$ cat src/rtl/mem_port_arbiter_pkg.sv
// mem_port_arbiter_pkg: shared FSM state and owner encodings for the memory port arbiter
package mem_port_arbiter_pkg;
  typedef logic [1:0] state_t;
  localparam state_t ST_IDLE = 2'b00;
  localparam state_t ST_ACCESS = 2'b01;
  localparam state_t ST_RESP = 2'b10;
  localparam logic OWN_IF = 1'b0;
  localparam logic OWN_DM = 1'b1;
endpackage

$ cat src/rtl/mem_port_arbiter_wait_counter.sv
// mem_port_arbiter_wait_counter: saturating count of cycles IF has waited, flags when it must win
module mem_port_arbiter_wait_counter #(
  parameter int MAX_WAIT = 4
) (
  input  logic clk,
  input  logic rst_n,
  input  logic inc,
  input  logic clr,
  output logic sat
);
  localparam int W = $clog2(MAX_WAIT + 1);
  logic [W-1:0] cnt;
  assign sat = cnt >= W'(MAX_WAIT);
  always_ff @(posedge clk or negedge rst_n) begin
    if (!rst_n) cnt <= '0;
    else if (clr) cnt <= '0;
    else if (inc && !sat) cnt <= cnt + 1'b1;
  end
endmodule

$ cat src/rtl/mem_port_arbiter.sv
// mem_port_arbiter: shares one memory between instruction fetch and data access with IF anti-starvation
module mem_port_arbiter
  import mem_port_arbiter_pkg::*;
#(
  parameter int ADDR_W = 32,
  parameter int DATA_W = 32,
  parameter int MAX_WAIT = 4
) (
  input  logic              clk,
  input  logic              rst_n,
  input  logic              if_req,
  input  logic [ADDR_W-1:0] if_addr,
  output logic [DATA_W-1:0] if_rdata,
  output logic              if_valid,
  input  logic              dm_read,
  input  logic              dm_write,
  input  logic [ADDR_W-1:0] dm_addr,
  input  logic [DATA_W-1:0] dm_wdata,
  output logic [DATA_W-1:0] dm_rdata,
  output logic              dm_valid,
  output logic              mem_read,
  output logic              mem_write,
  output logic [ADDR_W-1:0] addr,
  output logic [DATA_W-1:0] wd,
  input  logic [DATA_W-1:0] rd
);
  state_t state;
  logic owner, sat, dm_req, grant_if, if_busy;
  assign dm_req = dm_read | dm_write;
  assign grant_if = if_req && (!dm_req || sat);
  assign if_busy = state != ST_IDLE && owner == OWN_IF;
  mem_port_arbiter_wait_counter #(.MAX_WAIT(MAX_WAIT)) u_wait (
    .clk(clk),
    .rst_n(rst_n),
    .inc(if_req && !if_busy),
    .clr(state == ST_IDLE && grant_if),
    .sat(sat)
  );
  always_ff @(posedge clk or negedge rst_n) begin
    if (!rst_n) begin
      state <= ST_IDLE;
      owner <= OWN_IF;
      mem_read <= 1'b0;
      mem_write <= 1'b0;
      addr <= '0;
      wd <= '0;
      if_valid <= 1'b0;
      dm_valid <= 1'b0;
      if_rdata <= '0;
      dm_rdata <= '0;
    end else begin
      if_valid <= state == ST_ACCESS && owner == OWN_IF;
      dm_valid <= state == ST_ACCESS && owner == OWN_DM;
      if (state == ST_IDLE && (if_req || dm_req)) begin
        state <= ST_ACCESS;
        owner <= grant_if ? OWN_IF : OWN_DM;
        addr <= grant_if ? if_addr : dm_addr;
        if (!grant_if) wd <= dm_wdata;
        mem_read <= grant_if || !dm_write;
        mem_write <= !grant_if && dm_write;
      end else if (state == ST_ACCESS) begin
        state <= ST_RESP;
        mem_read <= 1'b0;
        mem_write <= 1'b0;
        if (mem_read && owner == OWN_IF) if_rdata <= rd;
        if (mem_read && owner == OWN_DM) dm_rdata <= rd;
      end else if (state != ST_IDLE) begin
        state <= ST_IDLE;
      end
    end
  end
endmodule

$ cat config.mk
export PLATFORM = asap7
export DESIGN_NAME = mem_port_arbiter
export DESIGN_NICKNAME = d
export VERILOG_FILES = /design/src/rtl/mem_port_arbiter_pkg.sv /design/src/rtl/mem_port_arbiter_wait_counter.sv /design/src/rtl/mem_port_arbiter.sv
export SDC_FILE = /design/constraint.sdc
export NUM_CORES = 1
export LEC_CHECK = 0
export ABC_AREA = 1
export BUFFER_PORTS_ARGS = -buffer_cell BUFx2_ASAP7_75t_R
export CAP_MARGIN = 20
export CORE_ASPECT_RATIO = 0.5
export CORE_MARGIN = 3
export CORE_UTILIZATION = 45
export CORNER = WC
export DETAILED_ROUTE_END_ITERATION = 10
export PLACE_DENSITY_LB_ADDON = 0.05
export SLEW_MARGIN = 20
export SYNTH_ARGS = -nofsm -noshare
export SYNTH_HDL_FRONTEND = slang
export SYNTH_HIERARCHICAL = 1
export SYNTH_MINIMUM_KEEP_SIZE = 0
export SYNTH_SLANG_ARGS = --single-unit
$ cat constraint.sdc
# times in ps, capacitances in fF
create_clock -name clk -period 530 [get_ports clk]
set_clock_uncertainty 5 [all_clocks]
set_input_delay 53 -clock clk [delete_from_list [all_inputs] [get_ports clk]]
set_output_delay 53 -clock clk [all_outputs]
set_load 3 [all_outputs]
After elaboration in Yosys (flattened, before gate mapping):

Cells that the tools add are included.

* register bits: 138
* bits of input ports: 133
* latch bits: 0
* memory bits (read-only): 0
* output and inout port bits: 132
* memory bits (writable): 0
* memories: 0

* eq/ne operators: 1
* order comparisons: 1
* $add $sub $neg: 1
* bitwise logic cells: 4
* multiply operators: 0
* reduce and logical (&&, ||, !) cells: 27
* shift operators: 0
* div/mod/pow operators: 0
* multiplexer cells: 10

Operator list (number)
* $mux 32: 1
* $logic_and 1x1->1: 11
* $mux 2: 3
* $mux 3: 2
* $reduce_and 3->1: 2
* $reduce_bool 2->1: 3
* $logic_not 1->1: 5
* $mux 1: 4
* $add 3x1->3 const B: 1
* $ge 3x3->1 const B: 1
* $logic_or 1x1->1: 3
* $not 1->1: 3
* $reduce_bool 3->1: 1
* $eq 2x1->1 const B: 1
* $logic_not 2->1: 1
* $reduce_and 2->1: 1
* $or 1x1->1: 1

Longest topological paths before layout:

Gate-level depths: netlist of run 1.

* word-level depth: 7
* gate-level depth with buffers: 8
* gate-level depth less buffers: 6

By module:

Netlist of run 1, hierarchy kept.

By module, submodules not included
* mem_port_arbiter: area each 108.563 um^2, seq. area each 51.176 um^2, cells an instance 795, instances 1
* mem_port_arbiter_wait_counter: area each 2.479 um^2, seq. area each 1.137 um^2, cells an instance 19, instances 1

Least setup slack after synthesis of run 1:

Ideal clock, no wire load.

* path type: reg-to-reg
* start point: register u_wait.cnt[2]
* end point: register u_wait.cnt[0]
* stages on the path, launching flop included: 9
* buffers on the path: 2
* period minus slack after synthesis: 425.5 ps
* data arrival time: 381.6 ps
* library setup time: 38.8 ps
* required time: 486.2 ps
* setup slack: 104.5 ps
* path through: DFFASRHQNx1 > INVx1 > OAI21x1 > BUFx3 > BUFx2 > NOR2x1 > AOI21x1 > NAND2x1 > OAI21x1

* word-level cells in the longest chain between the ends: 5
* elaborated cells on any way between the ends: 8

RTL lines
* start: declaration: RTL line mem_port_arbiter_wait_counter.sv:12 `logic [W-1:0] cnt;`
* start signal: assignment: RTL line mem_port_arbiter_wait_counter.sv:17 `else if (inc && !sat) cnt <= cnt + 1'b1;`
* $ge 3x3->1 (*): RTL line mem_port_arbiter_wait_counter.sv:13 `assign sat = cnt >= W'(MAX_WAIT);`
* named net sat: RTL line mem_port_arbiter.sv:28 `logic owner, sat, dm_req, grant_if, if_busy;`
* $logic_or 1x1->1: RTL line mem_port_arbiter.sv:30 `assign grant_if = if_req && (!dm_req || sat);`
* $logic_and 1x1->1: RTL line mem_port_arbiter.sv:30
* $logic_and 1x1->1: RTL line mem_port_arbiter.sv:36 `.clr(state == ST_IDLE && grant_if),`
* $mux 3 / $reduce_bool 2->1 (equally long branches)

The timed path passes the listed nets; every way through them passes the cells marked *.
A chain may end at the register's enable or synchronous reset.

Worst setup path after layout of run 1:

* start point: register mem_read
* end point: output mem_read

RTL lines
* start: declaration: RTL line mem_port_arbiter.sv:21 `output logic mem_read,`
* start signal: assignment: RTL line mem_port_arbiter.sv:59 `mem_read <= grant_if || !dm_write;`

No word-level cell between the ends.

==> summary.md, run 1 <==
| Metric | Value |
|---|---|
| Status | `finished with violations` |
| Failing checks | `hold timing` |
| Measured slew at the worst slew-check pin | `239 ps` |
| CTS tree | `built` |
| Fraction of registers with async set/reset | `100%` |
| DRT Pass-1 Iters | `2` |
| IO Count | `265` |
| Distinct cells, synth | `25` |
| Setup TNS | `0 ps` |
| Max cap viols | `0` |
| Max clock buf depth | `2` |
| Via density | `5.97` |
| Synth area leaders | `DFFASRHQNx1, OAI21x1, NAND2x1` |
| Crit path DAT | `445 ps` |
| Kind of critical path | `flip-flop to primary output` |
| Total track usage | `7.87%` |
| Post-synth top flop | `DFFASRHQNx1` |
| Final period util | `95.0%` |
| Synth top area share | `47.1%` |
| Unrepaired setup endpoints after global routing | `no` |
| GPL Wtd Cong | `0.524` |
| Post-CTS setup buffers | `0` |
| Final net count | `1,572` |
| Power Density | `10,700 mW/mm²` |
| Post-cts gate resize count | `0` |
| Final Util | `67.0%` |
| Seq/Total Area, Yosys | `47.1%` |
| Die area | `483 µm²` |
| FMAX | `1990 MHz` |
| CTS H-tree lvls | `4` |
| Max VDD drop | `3690 µV` |
| Hold Slack | `-1.36 ps` |
| CTS buffer count | `17` |
| Root Buffer | `BUFx8` |
| Grt total ovfl | `0` |
| Die H | `17.1 µm` |
| Critical path startpoint category | `flip-flop` |
| Post-synth top cells | `INVx1, OAI21x1, DFFASRHQNx1, NAND2x1` |
| Synthesized area | `111 µm²` |
| DRT Wirelength | `3160 µm` |
| Count leader, synth | `INVx1` |
| Routed vias | `9,127` |
| Post-DP HPWL | `2340 µm` |
| Crit. End Element | `primary output` |
| Port-buffer cells | `264` |
| Layout cell share with drive strength beyond 1 | `41.2%` |
| Flops & latches, synth | `138` |
| Grt peak-use layer | `M3` |
| Worst-path clk slew | `18 ps` |
| YS warnings | `33` |
| Iter 0 DRT Violations | `173` |
| Min Clock Period, post-route | `503 ps` |
| Num rows | `40` |
| Starting Density | `46.4%` |
| Final Hold Viols | `2` |
| Area of the core | `239 µm²` |
| Ant diodes | `0` |
| WL/cell | `2.07 µm` |
| Top cell type by total area after synthesis | `DFFASRHQNx1` |
| Vias in the first global route | `8,709` |
| Cells after synthesis | `814` |
| M3 usage | `15.7%` |
| Worst-path fanout max | `19` |
| Final routed DRC violation total | `0` |
| Slew margin rel. | `25.2%` |
| Grt M4 use | `4.22%` |
| Flop-to-flop setup slack | `42 ps` |
| Hold_buf cts | `229` |
| Max-slew violation count | `0` |
| Final ANT Viol Nets | `0` |
| Required time of the critical path | `472 ps` |
| Clock sink count | `138` |
| Mean Syn Cell Area | `0.136 µm²` |
| First-pass GRT wire length | `4760 µm` |
| Worst min-delay path class | `primary input to asynchronous set/reset pin` |
| Setup violation total in the final timing report | `0` |
| Die W | `28.2 µm` |
| Clk Latency, worst-skew pair | `112 ps` |
| M2 Track Usage GR | `13.2%` |
| Area Growth Syn to Fin | `44.3%` |
| Largest net degree at the start of global routing | `42` |
| Lkg Pwr | `1480 nW` |
-- sequential cells by signal, indices dropped and copies added (netlist names) --
register    flops
addr           32
dm_rdata       32
if_rdata       32
wd             32
u_wait/cnt      3
state           2
dm_valid        1
if_valid        1
mem_read        1
mem_write       1
owner           1
-- kinds of logic after synthesis --
logic type	after synthesis	synth area share [%]
buffers and inverters	259	12.7
XOR/XNOR	1	0.158
AO/OA/AOI/OAI	204	20.7
AND/OR/NAND/NOR	210	19.3
flip-flops	138	47.1
other	2	0.0788
-- metal layers --
layer  routed length, µm  part of all wire [%]  vias to the layer above
M3                  1510                    48                      524
M1                     -                     -                     3537
M5                   384                    12                        2
M2                   918                    29                     4796
M4                   341                    11                      268
M6                     0                     0                        0
M7                     0                     0                        -
-- area by class of cell --
| cell class | count | area [µm²] |
|---|---|---|
| fillers | 1304 | 78.9 |
| flip-flops and latches | 138 | 52.3 |
| multi-input cells | 415 | 44.5 |
| repair buffers | 518 | 38.6 |
| inverters | 211 | 9.37 |
| clock buffers | 28 | 7.09 |
| tie cells | 138 | 6.04 |
| well taps | 80 | 2.33 |
-- critical path: stages (launching register included) --
cell and delay (ps):
DFFASRHQNx1 109, INVx4 49, BUFx2 99, BUFx2 67
-- report_power, final --
part | switching, W | total, W | internal, W
combinational | 0.000577 | 0.000925 | 0.000346
sequential | 0.0000461 | 0.000469 | 0.000423
clock | 0.000102 | 0.000320 | 0.000218
total | 0.000725 | 0.00171 | 0.000987
-- placed cells by master (no fill, tap or decap), drive strengths merged --
cell type / n
OR3: 1
OA21: 1
DFFASRHQN: 138
AOI22: 1
AO21: 32
AND3: 1
NAND2: 140
AND2: 32
AOI21: 6
NAND3: 31
BUF: 546
OAI21: 163
TIEHI: 138
INV: 211
XOR2: 1
AOI211: 1
NOR2: 5
-- metrics by stage --
step | instances | worst slack, ps | cell area (µm²) | total power [W]
4_1_cts | 1524 | 27.5 | 160 | 0.00173
3_5_place_dp | 1267 | 79.1 | 136 | 0.00135
6_report | 1528 | 26.6 | 160 | 0.00171
5_1_grt | 1528 | 11.1 | 160 | 0.00179
2_1_floorplan | 950 | 105 | 117 | 0.00114
3_3_place_gp | 1267 | 87.9 | 136 | 0.00134
-- final timing paths --
path	start	depth (start not counted)	end
worst max-delay path	mem_read	3	mem_read
worst min-delay path	rst_n	3	if_rdata[6]
worst max register to register	state[0]	6	addr[3]
worst min register to register	if_rdata[18]	3	if_rdata[18]
max in group asynchronous	rst_n	4	dm_rdata[19]
min in group clk	rd[12]	4	dm_rdata[12]
(Power assumes the default switching activity.)
==> inputs of run 2 (changes only) <==
- BUFFER_PORTS_ARGS: -buffer_cell BUFx2_ASAP7_75t_R -> default
- DONT_BUFFER_PORTS: default -> 1
==> run 2 against run 1 <==
The run now ends clean. Routed wire length shrank 2.0%. Worst hold slack improved by 3.4 ps. Fmax up 2.3%. Non-clock buffer count fell by 130. Global-route usage shrank 0.52 points.
==> summary.md, run 2 (synthesized netlist as in run 1, its figures left out) <==
| Metric | Value |
|---|---|
| Final period util | `92.9% (-2.1 points)` |
| Max clock buf depth | `2 (unchanged)` |
| Setup TNS | `0 ps (unchanged)` |
| CTS buffer count | `17 (unchanged)` |
| Starting Density | `46.4% (unchanged)` |
| Lkg Pwr | `1390 nW (-6.1%)` |
| Reg-to-reg startpoint | `state[0]` |
| Clock sink count | `138 (unchanged)` |
| Measured slew at the worst slew-check pin | `213 ps (-26.5 ps)` |
| DRT Wirelength | `3100 µm (-2.0%)` |
| Num rows | `40 (unchanged)` |
| Unrepaired setup endpoints after global routing | `no` |
| Crit path DAT | `565 ps (+120 ps)` |
| Commonest non-fill, non-tap cell in the layout | `BUFx2` |
| Final net count | `1,442 (-8.3%)` |
| Crit path buf inv count | `5 (+2)` |
| CP max stage cell | `DFFASRHQNx1` |
| Required time of the critical path | `603 ps (+131 ps)` |
| Grt M4 use | `4.61% (+0.40 points)` |
| Final routed DRC violation total | `0 (unchanged)` |
| Setup WS pre-CTS | `79.4 ps (+0.265 ps)` |
| Worst-path clk slew | `18 ps (about the same)` |
| Iter 0 DRT Violations | `200 (+16%)` |
| Root Buffer | `BUFx8` |
| Critical path startpoint category | `flip-flop` |
| Setup violation total in the final timing report | `0 (unchanged)` |
| Min Clock Period, post-route | `492 ps (-11.2 ps)` |
| Layout cell share with drive strength beyond 1 | `35.6% (-5.6 points)` |
| Critical path, cell by cell | `NAND2x1 -> AOI21x1 -> BUFx3 -> BUFx12f -> BUFx12f -> OAI21x1 -> BUFx2 -> OAI21x1 -> BUFx2` |
| Max-slew violation count | `0 (unchanged)` |
| Area Growth Syn to Fin | `37.0%` |
| Grt peak-use layer | `M3` |
| Crit. End Element | `flip-flop` |
| Ant diodes | `0 (unchanged)` |
| Routed vias | `8,546 (-6.4%)` |
| M2 Track Usage GR | `12.0% (-1.2 points)` |
| Hold depth | `4` |
| Die W | `28.2 µm (unchanged)` |
| Area of the core | `239 µm² (unchanged)` |
| Via density | `6.10 (+2.0%)` |
| GPL Wtd Cong | `0.529 (+1.0%)` |
| Final Hold Viols | `0 (-2)` |
| Worst path depth | `9 (+6)` |
| Total track usage | `7.35% (-0.52 points)` |
| M3 usage | `14.2% (-1.5 points)` |
| Kind of critical path | `flip-flop to flip-flop` |
| Slew margin rel. | `33.5% (+8.3 points)` |
| Largest net degree at the start of global routing | `139 (+230%)` |
| IO Count | `265 (unchanged)` |
| Placed cells | `998 (-21%)` |
| Die area | `483 µm² (unchanged)` |
| Final Util | `63.6% (-3.4 points)` |
| R2R Path End | `addr[19]` |
| Worst Hold End | `u_wait/cnt[2]` |
| Max cap viols | `0 (unchanged)` |
| DRT Pass-1 Iters | `3 (+1)` |
| Max VDD drop | `4640 µV (+26%)` |
| Commonest non-fill, non-tap cells in the layout | `BUFx2, INVx1, OAI21x1` |
| Flop-to-flop setup slack | `38 ps (-4 ps)` |
| Hold Path Origin | `if_req` |
| Status | `finished, final reports clean` |
| CTS H-tree lvls | `4 (unchanged)` |
| Post-DP HPWL | `2150 µm (-8.2%)` |
| Hold Slack | `2.05 ps (+3.41 ps)` |
| Die H | `17.1 µm (unchanged)` |
| Vias in the first global route | `7,591 (-13%)` |
| FMAX | `2030 MHz (+2.3%)` |
| First-pass GRT wire length | `4370 µm (-8.3%)` |
| Final ANT Viol Nets | `0 (unchanged)` |
| Crit path max-delay family | `buffers and inverters` |
| Cells on worst reg2reg path | `9 (+3)` |
| Power Density | `11,300 mW/mm² (+5.5%)` |
| Setup ws final | `37.8 ps (+11.2 ps)` |
| WL/cell | `2.21 µm (+6.8%)` |
| Port-buffer cells | `0 (-100%)` |
| CTS tree | `built` |
| Crit-path max cell delay | `106 ps (-3 ps)` |
| Worst min-delay path class | `primary input to flip-flop` |
| Worst-path fanout max | `15 (-4)` |
| Grt total ovfl | `0 (unchanged)` |
| Clk Latency, worst-skew pair | `112 ps (about the same)` |
| Non-Filler Instances | `1,402 (-8.2%)` |
==> run 2: changes by cell type in the layout (fill, tap and decap cells not counted), sizes merged <==
cell  before  now
BUF      546  417
INV      211  214
==> run 2: where the power goes <==
| group | total (W) | internal [W] | switching, W |
|---|---|---|---|
| registers | 0.000470 | 0.000423 | 0.0000466 |
| logic | 0.000919 | 0.000341 | 0.000577 |
| clock network | 0.000328 | 0.000221 | 0.000107 |
==> run 2: repair_timing <==
action / CTS / global route
setup buffers: 0 / 0
hold endpoints to repair: 272 / 116
hold buffers: 208 / 160
==> run 2: worst max path at each step <==
stage	from	end	slack [ps]
6_report	state[0]	addr[19]	38
4_1_cts	state[0]	addr[13]	25
3_3_place_gp	state[0]	addr[21]	88
3_5_place_dp	state[0]	addr[14]	79
2_1_floorplan	u_wait/cnt[2]	u_wait/cnt[0]	105
5_1_grt	state[0]	addr[3]	23
==> run 2: through the flow <==
stage                     cell area [µm²]  power (W)
final                                 152    0.00172
after global routing                  152    0.00179
after global placement                116    0.00120
after CTS                             139    0.00165
after floorplan                       117    0.00114
after detailed placement              116    0.00121
==> run 2: per-layer routing <==
layer,wire [µm],part of all wire (%)
M3,1530,49
M5,344,11
M2,873,28
M4,353,11
M6,0,0
M7,0,0
==> run 2: area by class of cell <==
cell class | instances | area (µm²)
fill | 1286 | 87.0
clock inverter | 3 | 0.233
clock buffer | 29 | 7.14
tie | 138 | 6.04
multi-input combinational | 415 | 44.5
tap | 80 | 2.33
timing repair buffer | 388 | 30.2
sequential | 138 | 52.3
inverter | 211 | 9.37
==> run 2: worst reg2reg max path, stage by stage (launching register included) <==
cell and delay, ps:
DFFASRHQNx1 106, NAND2x1 43, AOI21x1 47, BUFx3 57
BUFx12f 43, BUFx12f 45, OAI21x1 29, BUFx2 38
OAI21x1 17, BUFx2 28
